**config.mk**
```make
export PLATFORM = ihp-sg13g2
export DESIGN_NAME = inst_fetch_flat
export DESIGN_NICKNAME = d
export VERILOG_FILES = /design/src/rtl/inst_fetch_pkg.sv /design/src/rtl/inst_fetch_if.sv /design/src/rtl/fetch_fifo.sv /design/src/rtl/inst_fetch.sv /design/src/flat_wrapper.sv
export SDC_FILE = /design/constraint.sdc
export NUM_CORES = 1
export LEC_CHECK = 0
export ABC_AREA = 1
export BUFFER_PORTS_ARGS = -buffer_cell sg13g2_buf_2
export CAP_MARGIN = 40
export CORE_ASPECT_RATIO = 0.6
export CORE_MARGIN = 25
export CORE_UTILIZATION = 40
export DETAILED_ROUTE_END_ITERATION = 16
export SLEW_MARGIN = 20
export SYNTH_ARGS = -nofsm -noshare
export SYNTH_HDL_FRONTEND = slang
export SYNTH_SLANG_ARGS = --single-unit
export TNS_END_PERCENT = 50
```
**constraint.sdc**
```tcl
create_clock -name clk -period 1.99 [get_ports clk]
set_clock_uncertainty 0.2 [all_clocks]
set_input_delay 0.199 -clock clk [delete_from_list [all_inputs] [get_ports clk]]
set_output_delay 0.199 -clock clk [all_outputs]
set_load 0.03 [all_outputs]
```
**src/rtl/inst_fetch_pkg.sv**
```systemverilog
// Shared types and default widths for the instruction fetch controller.
package inst_fetch_pkg;

    localparam int DEF_DATA_W = 9;
    localparam int DEF_ADDR_W = 7;

    // Controller modes
    typedef enum logic [1:0] {
        IDLE  = 2'd0,
        LOAD  = 2'd1,
        FETCH = 2'd2
    } fetch_state_t;

    // One output-buffer slot: the fetched word and the address it came from
    typedef struct packed {
        logic [DEF_DATA_W-1:0] word;
        logic [DEF_ADDR_W-1:0] pc;
    } fifo_entry_t;

endpackage

```
**src/rtl/inst_fetch_if.sv**
```systemverilog
// Instruction stream from the fetch controller to the decoder.
// Handshake: a beat transfers in every cycle where instr_valid and instr_ready
// are both high; while instr_valid is high and instr_ready is low the producer
// holds instr and instr_pc stable and may not drop instr_valid except on a
// flush (jump or stop); instr_valid never waits on instr_ready.
interface inst_fetch_if
    import inst_fetch_pkg::*;
#(
    parameter int DATA_W = DEF_DATA_W,
    parameter int ADDR_W = DEF_ADDR_W
) ();

    logic [DATA_W-1:0] instr;
    logic [ADDR_W-1:0] instr_pc;
    logic              instr_valid;
    logic              instr_ready;

    modport master (
        output instr,
        output instr_pc,
        output instr_valid,
        input  instr_ready
    );

    modport slave (
        input  instr,
        input  instr_pc,
        input  instr_valid,
        output instr_ready
    );

endinterface

```
**src/rtl/fetch_fifo.sv**
```systemverilog
// Two-slot output buffer holding fetched {word, pc} pairs, with a
// single-cycle flush that empties it regardless of push/pop.
module fetch_fifo
    import inst_fetch_pkg::*;
(
    input  logic        clk,
    input  logic        rst_n,
    input  logic        flush_i,
    input  logic        push_i,
    input  fifo_entry_t push_entry_i,
    input  logic        pop_i,
    output fifo_entry_t head_o,
    output logic [1:0]  count_o
);

    fifo_entry_t slot_q [2];
    logic        wr_ptr_q;
    logic        rd_ptr_q;
    logic [1:0]  count_q;
    logic        do_push;
    logic        do_pop;

    // Push into a full buffer or pop from an empty one is ignored
    assign do_push = push_i && !flush_i && (count_q != 2'd2);
    assign do_pop  = pop_i  && !flush_i && (count_q != 2'd0);

    // Slot storage, pointers and occupancy
    always_ff @(posedge clk or negedge rst_n) begin
        if (!rst_n) begin
            slot_q[0] <= '0;
            slot_q[1] <= '0;
            wr_ptr_q  <= 1'b0;
            rd_ptr_q  <= 1'b0;
            count_q   <= 2'd0;
        end else if (flush_i) begin
            wr_ptr_q <= 1'b0;
            rd_ptr_q <= 1'b0;
            count_q  <= 2'd0;
        end else begin
            if (do_push) begin
                slot_q[wr_ptr_q] <= push_entry_i;
                wr_ptr_q         <= ~wr_ptr_q;
            end
            if (do_pop) begin
                rd_ptr_q <= ~rd_ptr_q;
            end
            count_q <= count_q + {1'b0, do_push} - {1'b0, do_pop};
        end
    end

    assign head_o  = slot_q[rd_ptr_q];
    assign count_o = count_q;

endmodule

```
**src/rtl/inst_fetch.sv**
```systemverilog
// Instruction memory initiator: loads the memory from a word stream and
// streams instructions out with a two-deep prefetch buffer and jump support.
module inst_fetch
    import inst_fetch_pkg::*;
#(
    parameter int DATA_W   = DEF_DATA_W,
    parameter int ADDR_W   = DEF_ADDR_W,
    parameter int RESET_PC = 0
)(
    input  logic              clk,
    input  logic              reset_n,
    input  logic              load_en,
    input  logic              load_valid,
    input  logic [DATA_W-1:0] load_data,
    output logic              load_ready,
    input  logic              start,
    input  logic              stop,
    input  logic              jump_en,
    input  logic [ADDR_W-1:0] jump_addr,
    inst_fetch_if.master      instr_if,
    output logic [ADDR_W-1:0] mem_addr,
    output logic              mem_we,
    output logic [DATA_W-1:0] mem_wdata,
    input  logic [DATA_W-1:0] mem_rdata,
    output logic [ADDR_W:0]   load_count,
    output fetch_state_t      dbg_state
);

    localparam logic [ADDR_W:0]   LOAD_MAX = {1'b1, {ADDR_W{1'b0}}};
    localparam logic [ADDR_W-1:0] PC_RESET = ADDR_W'(RESET_PC);

    fetch_state_t      state_q, state_d;
    logic [ADDR_W-1:0] pc_q, pc_d;
    logic [ADDR_W-1:0] load_ptr_q, load_ptr_d;
    logic [ADDR_W:0]   load_count_q, load_count_d;
    logic              inflight_q, inflight_d;
    logic [ADDR_W-1:0] inflight_pc_q, inflight_pc_d;

    logic              issue;
    logic [ADDR_W-1:0] issue_addr;
    logic              flush;
    logic              push;
    logic              pop;
    logic [1:0]        fifo_count;
    logic [2:0]        credit_used;
    fifo_entry_t       head;
    fifo_entry_t       push_entry;

    assign pop         = instr_if.instr_valid & instr_if.instr_ready;
    // Slots already claimed once this cycle's pop is taken into account
    assign credit_used = {1'b0, fifo_count} + {2'b0, inflight_q} - {2'b0, pop};

    assign push_entry.word = mem_rdata;
    assign push_entry.pc   = inflight_pc_q;

    // Mode, counters and in-flight read tracking
    always_ff @(posedge clk or negedge reset_n) begin
        if (!reset_n) begin
            state_q       <= IDLE;
            pc_q          <= PC_RESET;
            load_ptr_q    <= '0;
            load_count_q  <= '0;
            inflight_q    <= 1'b0;
            inflight_pc_q <= '0;
        end else begin
            state_q       <= state_d;
            pc_q          <= pc_d;
            load_ptr_q    <= load_ptr_d;
            load_count_q  <= load_count_d;
            inflight_q    <= inflight_d;
            inflight_pc_q <= inflight_pc_d;
        end
    end

    // Next-state, read issue and memory pin muxing
    always_comb begin
        state_d       = state_q;
        pc_d          = pc_q;
        load_ptr_d    = load_ptr_q;
        load_count_d  = load_count_q;
        inflight_d    = 1'b0;
        inflight_pc_d = inflight_pc_q;
        issue         = 1'b0;
        issue_addr    = '0;
        flush         = 1'b0;
        push          = 1'b0;
        mem_we        = 1'b0;

        case (state_q)
            IDLE: begin
                if (load_en) begin
                    state_d      = LOAD;
                    load_ptr_d   = '0;
                    load_count_d = '0;
                end else if (start) begin
                    // The first read of RESET_PC goes out in the start cycle
                    // itself so the first instruction shows two cycles later.
                    state_d    = FETCH;
                    issue      = 1'b1;
                    issue_addr = PC_RESET;
                end
            end
            LOAD: begin
                if (load_valid) begin
                    mem_we     = 1'b1;
                    load_ptr_d = load_ptr_q + ADDR_W'(1);
                    if (load_count_q != LOAD_MAX) begin
                        load_count_d = load_count_q + (ADDR_W + 1)'(1);
                    end
                end
                if (!load_en) begin
                    state_d = IDLE;
                end
            end
            FETCH: begin
                if (stop) begin
                    flush   = 1'b1;
                    state_d = IDLE;
                end else if (jump_en) begin
                    flush      = 1'b1;
                    issue      = 1'b1;
                    issue_addr = jump_addr;
                end else begin
                    push = inflight_q;
                    if (credit_used < 3'd2) begin
                        issue      = 1'b1;
                        issue_addr = pc_q;
                    end
                end
            end
            default: begin
                state_d = IDLE;
            end
        endcase

        if (issue) begin
            pc_d          = issue_addr + ADDR_W'(1);
            inflight_d    = 1'b1;
            inflight_pc_d = issue_addr;
        end

        mem_addr  = mem_we ? load_ptr_q : (issue ? issue_addr : '0);
        mem_wdata = mem_we ? load_data : '0;
    end

    fetch_fifo u_fifo (
        .clk          (clk),
        .rst_n        (reset_n),
        .flush_i      (flush),
        .push_i       (push),
        .push_entry_i (push_entry),
        .pop_i        (pop),
        .head_o       (head),
        .count_o      (fifo_count)
    );

    assign instr_if.instr_valid = (fifo_count != 2'd0);
    assign instr_if.instr       = instr_if.instr_valid ? head.word : '0;
    assign instr_if.instr_pc    = instr_if.instr_valid ? head.pc : '0;
    assign load_ready           = (state_q == LOAD);
    assign load_count           = load_count_q;
    assign dbg_state            = state_q;

endmodule
```
**src/flat_wrapper.sv**
```systemverilog
// flat-port wrapper written by rule: the top's interface ports become plain ports
module inst_fetch_flat import inst_fetch_pkg::*;
#(
    parameter int DATA_W   = DEF_DATA_W,
    parameter int ADDR_W   = DEF_ADDR_W,
    parameter int RESET_PC = 0
)
  (clk, reset_n, load_en, load_valid, load_data, load_ready, start, stop, jump_en, jump_addr, mem_addr, mem_we, mem_wdata, mem_rdata, load_count, dbg_state, instr_if_instr, instr_if_instr_pc, instr_if_instr_valid, instr_if_instr_ready);
  inst_fetch_if #(.DATA_W(DATA_W), .ADDR_W(ADDR_W)) instr_if_i ();
  input  logic clk;
  input  logic reset_n;
  input  logic load_en;
  input  logic load_valid;
  input  logic [DATA_W-1:0] load_data;
  output logic load_ready;
  input  logic start;
  input  logic stop;
  input  logic jump_en;
  input  logic [ADDR_W-1:0] jump_addr;
  output logic [ADDR_W-1:0] mem_addr;
  output logic mem_we;
  output logic [DATA_W-1:0] mem_wdata;
  input  logic [DATA_W-1:0] mem_rdata;
  output logic [ADDR_W:0] load_count;
  output fetch_state_t dbg_state;
  output wire logic [$bits(instr_if_i.instr)-1:0] instr_if_instr;
  output wire logic [$bits(instr_if_i.instr_pc)-1:0] instr_if_instr_pc;
  output wire logic [$bits(instr_if_i.instr_valid)-1:0] instr_if_instr_valid;
  input wire logic [$bits(instr_if_i.instr_ready)-1:0] instr_if_instr_ready;
  assign instr_if_instr = instr_if_i.instr;
  assign instr_if_instr_pc = instr_if_i.instr_pc;
  assign instr_if_instr_valid = instr_if_i.instr_valid;
  assign instr_if_i.instr_ready = instr_if_instr_ready;
  inst_fetch #(.DATA_W(DATA_W), .ADDR_W(ADDR_W), .RESET_PC(RESET_PC)) u_core (.clk(clk), .reset_n(reset_n), .load_en(load_en), .load_valid(load_valid), .load_data(load_data), .load_ready(load_ready), .start(start), .stop(stop), .jump_en(jump_en), .jump_addr(jump_addr), .instr_if(instr_if_i), .mem_addr(mem_addr), .mem_we(mem_we), .mem_wdata(mem_wdata), .mem_rdata(mem_rdata), .load_count(load_count), .dbg_state(dbg_state));
endmodule
```
==> impl_metrics.csv <==
group,metric,value,unit
clocking,number_of_buffers_between_clock_root_and_the_deepest_sink,2,
critical_path,cp_max_fo,4,
worst_hold_path,worst_hold_path_type,"primary input to register",
sta,finalSetupTns,0,ns
yosys,synth_sequential_area_ratio,53.9,%
placement,worst_case_setup_slack_after_placement,0.337,ns
yosys,synthesized_area_divided_by_synthesized_cell_count,14.7,sq um
global_route,global_route_wire_length_before_repair,21400,um
detailed_routing,dr.first_iter.drc_count,191,
yosys,synth_simple_gate_area_share,19.0,%
global_route,number_of_global_route_vias_before_repair,3323,
detailed_routing,antenna_violating_nets_post_route,0,
sta,hold_violations,0,
critical_path,crit_path_cell_trace,"inv_1, nand2_1, nor2_2, inv_1, nor2_2, nand2_1, inv_1, a21o_1, buf_2",
floorplan,initial_core_utilization,40.9,%
yosys,synth_comb_area_leader,"simple AND/OR/NAND/NOR gates",
power_and_ir_drop,worst_ir_drop_vdd,0.0229,V
clocking,cts_buffers,17,
critical_path,critPathTopFamily,"simple AND/OR/NAND/NOR gates",
detailed_routing,via_count,3114,
sta,achievable-frequency,536,MHz
cells_and_area,share_of_final_layout_standard_cells_stronger_than_drive_strength_1,18.8,%
detailed_routing,drt-vias-per-instance,5.53,
power_and_ir_drop,power.density_cell_area,604,mW/mm^2
sta,drv_fanout,1,
detailed_routing,detailedRoute.firstPassIterationCount,4,
cells_and_area,n_fill_cell,852,
detailed_routing,routedLengthmetal2,6830,um
yosys,yosysWarningCount,1,
clocking,clkTransAtPathRegs,0.03,ns
cells_and_area,num_antenna_cells,0,
yosys,primary_ff_master_synth,"dfrbpq_1",
power_and_ir_drop,static_leakage,493,nW
critical_path,timing.critical_path.mode_cell,"inv_1",
placement,hpwl,10500,um
yosys,yosys.cell_types.count,27,
clocking,tritoncts_clock_tree,"built",
cells_and_area,area_growth_syn_to_layout,30.7,%
sta,rsz0062_at_grt,"true",
yosys,post_synth_xor_area_fraction,1.18,%
global_route,grt_start_max_net_pins,17,
sta,min_period_over_period,93.8,%
clocking,clock_tree.root_cell,"buf_8",
sta,finalSetupViolCount,0,
sta,timing.slew.headroom,88.2,%
critical_path,timing.setup.critical_path_class,"register to output pin",
cells_and_area,nNetsFinal,586,
critical_path,critPathMaxStageDelay,0.20,ns
critical_path,endpoint_kind,"output pin",
critical_path,critPathRequiredTime,1.59,ns
detailed_routing,routed_wl,13200,um
global_route,grt_util_all_layers,5.94,%
flow_run,max_cap_viol_count,0,
yosys,syn_nets,454,
placement,detailed_place.area,0.00704,sq mm
floorplan,die_width,210,um
run_status,violated_checks,"fanout limit",
yosys,synth.mux.area_fraction,0.294,%
placement,place.gp.congestion,0.589,
placement,port_buffers,77,
detailed_routing,post_drt_wl_per_cell,23.5,um
global_route,globalRoute.totalOverflow,0,
detailed_routing,metal3RoutedLength,6170,um
floorplan,fp.dieH,146,um
run_status,status,"complete, but fails checks",
sta,post-route-worst-setup-slack,0.123,ns
sta,hold-worst-slack,0.0114,ns
floorplan,die_area,0.0308,sq mm
clocking,insertion_delay,0.29,ns
floorplan,floorplan.core_area,0.0151,sq mm
yosys,area_of_the_mapped_netlist,0.00618,sq mm
global_route,antenna_found_initial,0,
clocking,cts.sinks,68,
sta,finalCriticalPeriod,1.87,ns
clocking,cts-htree-levels,4,
critical_path,timing.critical_path.from_type,"register",
detailed_routing,detailroute.wirelength.metal4,204,um
critical_path,worst-path-buf-inv,4,
floorplan,ioPinCount,78,
floorplan,fp-row-count,25,
yosys,area_fraction_in_compound_gates_after_synthesis,17.0,%
yosys,synthCells,421,
floorplan,n_tap_cell,0,
yosys,yosys_register_bits,68,
sta,worstMarginPinSlew,0.297,ns
sta,slew_violations,0,
critical_path,critPathArrivalTime,1.47,ns
critical_path,worst_path_max_delay_cell,"dfrbpq_1",
detailed_routing,remaining_drc_errors,0,
cells_and_area,summed_area_of_non_filler_cells_in_the_final_layout,0.00807,sq mm
==> flip-flops by register name (all words and copies together) (netlist names) <==
name / cells
u_core.u_fifo.slot_q: 32
u_core.load_count: 8
u_core.inflight_pc_q: 7
u_core.load_ptr_q: 7
u_core.pc_q: 7
u_core.dbg_state: 2
u_core.u_fifo.count_o: 2
u_core.inflight_q: 1
u_core.u_fifo.rd_ptr_q: 1
u_core.u_fifo.wr_ptr_q: 1
==> cells in the mapped netlist (all sizes together), types with 2 or more instances <==
cell type | number | area, sq um
nor4 | 2 | 32.7
buf | 14 | 103
nor2 | 27 | 207
xnor2 | 3 | 43.5
inv | 77 | 428
xor2 | 2 | 29.0
nand3 | 12 | 109
nand4 | 5 | 54.4
nand2 | 66 | 490
a21oi | 30 | 272
nor2b | 15 | 136
o21ai | 80 | 726
a21o | 3 | 38.1
dfrbpq | 68 | 3330
nor3 | 12 | 116
==> routing by layer <==
metal,share of wire (%),vias up,GRT usage [%]
Metal3,47,45,10.1
Metal1,-,1687,-
Metal5,0,-,0
Metal2,52,1382,14.1
Metal4,1.5,0,0
==> power by group <==
group          total [mW]  internal (mW)  switching, mW
logic               0.989          0.342          0.647
clock network        1.71           1.22          0.490
registers            2.18           2.11         0.0648
total                4.87           3.67           1.20
==> cell families after synthesis <==
kind of cell / Yosys count
and+or+nand+nor: 142
buffers and inverters: 91
xor gates and xnor gates: 5
muxes: 1
DFF: 68
AOI/OAI and AO/OA: 114
==> repair_timing <==
action / in CTS / in global routing
hold endpoints to repair: 23 / 0
endpoints found under the setup margin: 0 / 4
gates resized for setup: 0 / 1
hold buffers: 13 / 0
setup buffers: 0 / 0
==> layout by cell type, fill, tap and decap left out <==
master	count
inv_1	86
o21ai_1	80
buf_2	77
dfrbpq_1	68
nand2_1	63
buf_1	37
a21oi_1	30
nor2_1	23
buf_16	16
nor2b_1	15
dlygate4sd3_1	13
nand3_1	12
nor3_1	11
nand4_1	5
nor2_2	4
nand2_2	3
a21o_1	3
xnor2_1	3
xor2_1	2
inv_2	2
inv_4	1
mux2_1	1
nor4_2	1
a22oi_1	1
nor4_1	1
nor3_2	1
nand3b_1	1
nand2b_1	1
and2_1	1
buf_8	1
==> worst reg2reg max path, stage by stage (launching register included) <==
cell and delay [ns]:
dfrbpq_1 0.20, inv_1 0.06, nand2_1 0.13, nor4_2 0.25
nand2b_1 0.31, buf_1 0.21, o21ai_1 0.13
==> final cells by class <==
type / instances / area (sq um) / area share [%]
Clock inverter: 12 / 65.3 / 0.809
Timing Repair Buffer: 127 / 1180 / 14.6
Multi-Input combinational cell: 262 / 2320 / 28.7
Inverter: 77 / 428 / 5.31
Clock buffer: 17 / 749 / 9.29
Sequential cell: 68 / 3330 / 41.3
==> per-stage QoR <==
stage / total power, mW / std cells / util [%]
after floorplan: 2.82 / 421 / -
after global placement: 3.17 / 521 / 46.6
after detailed placement: 3.18 / 521 / 46.6
after CTS: 4.92 / 563 / 53.4
after global routing: 5.10 / 563 / 53.4
final: 4.87 / 563 / 53.4
==> final timing paths <==
kind,from,to,slack [ns],depth (start not counted)
max in group asynchronous,reset_n,u_core.u_fifo.slot_q[5]$_DFFE_PN0P_,0.79,4
max reg2reg,u_core.dbg_state[0]$_DFFE_PN0P_,u_core.u_fifo.slot_q[20]$_DFFE_PN0P_,0.35,6
min,instr_if_instr_ready,u_core.u_fifo.rd_ptr_q$_DFFE_PN0P_,0.01,5
max,u_core.dbg_state[0]$_DFFE_PN0P_,mem_addr[5],0.12,9
min reg2reg,u_core.u_fifo.slot_q[25]$_DFFE_PN0P_,u_core.u_fifo.slot_q[25]$_DFFE_PN0P_,0.09,2
min in group asynchronous,reset_n,u_core.u_fifo.slot_q[11]$_DFFE_PN0P_,0.30,2
No activity file was read; power rests on OpenSTA's default activity.
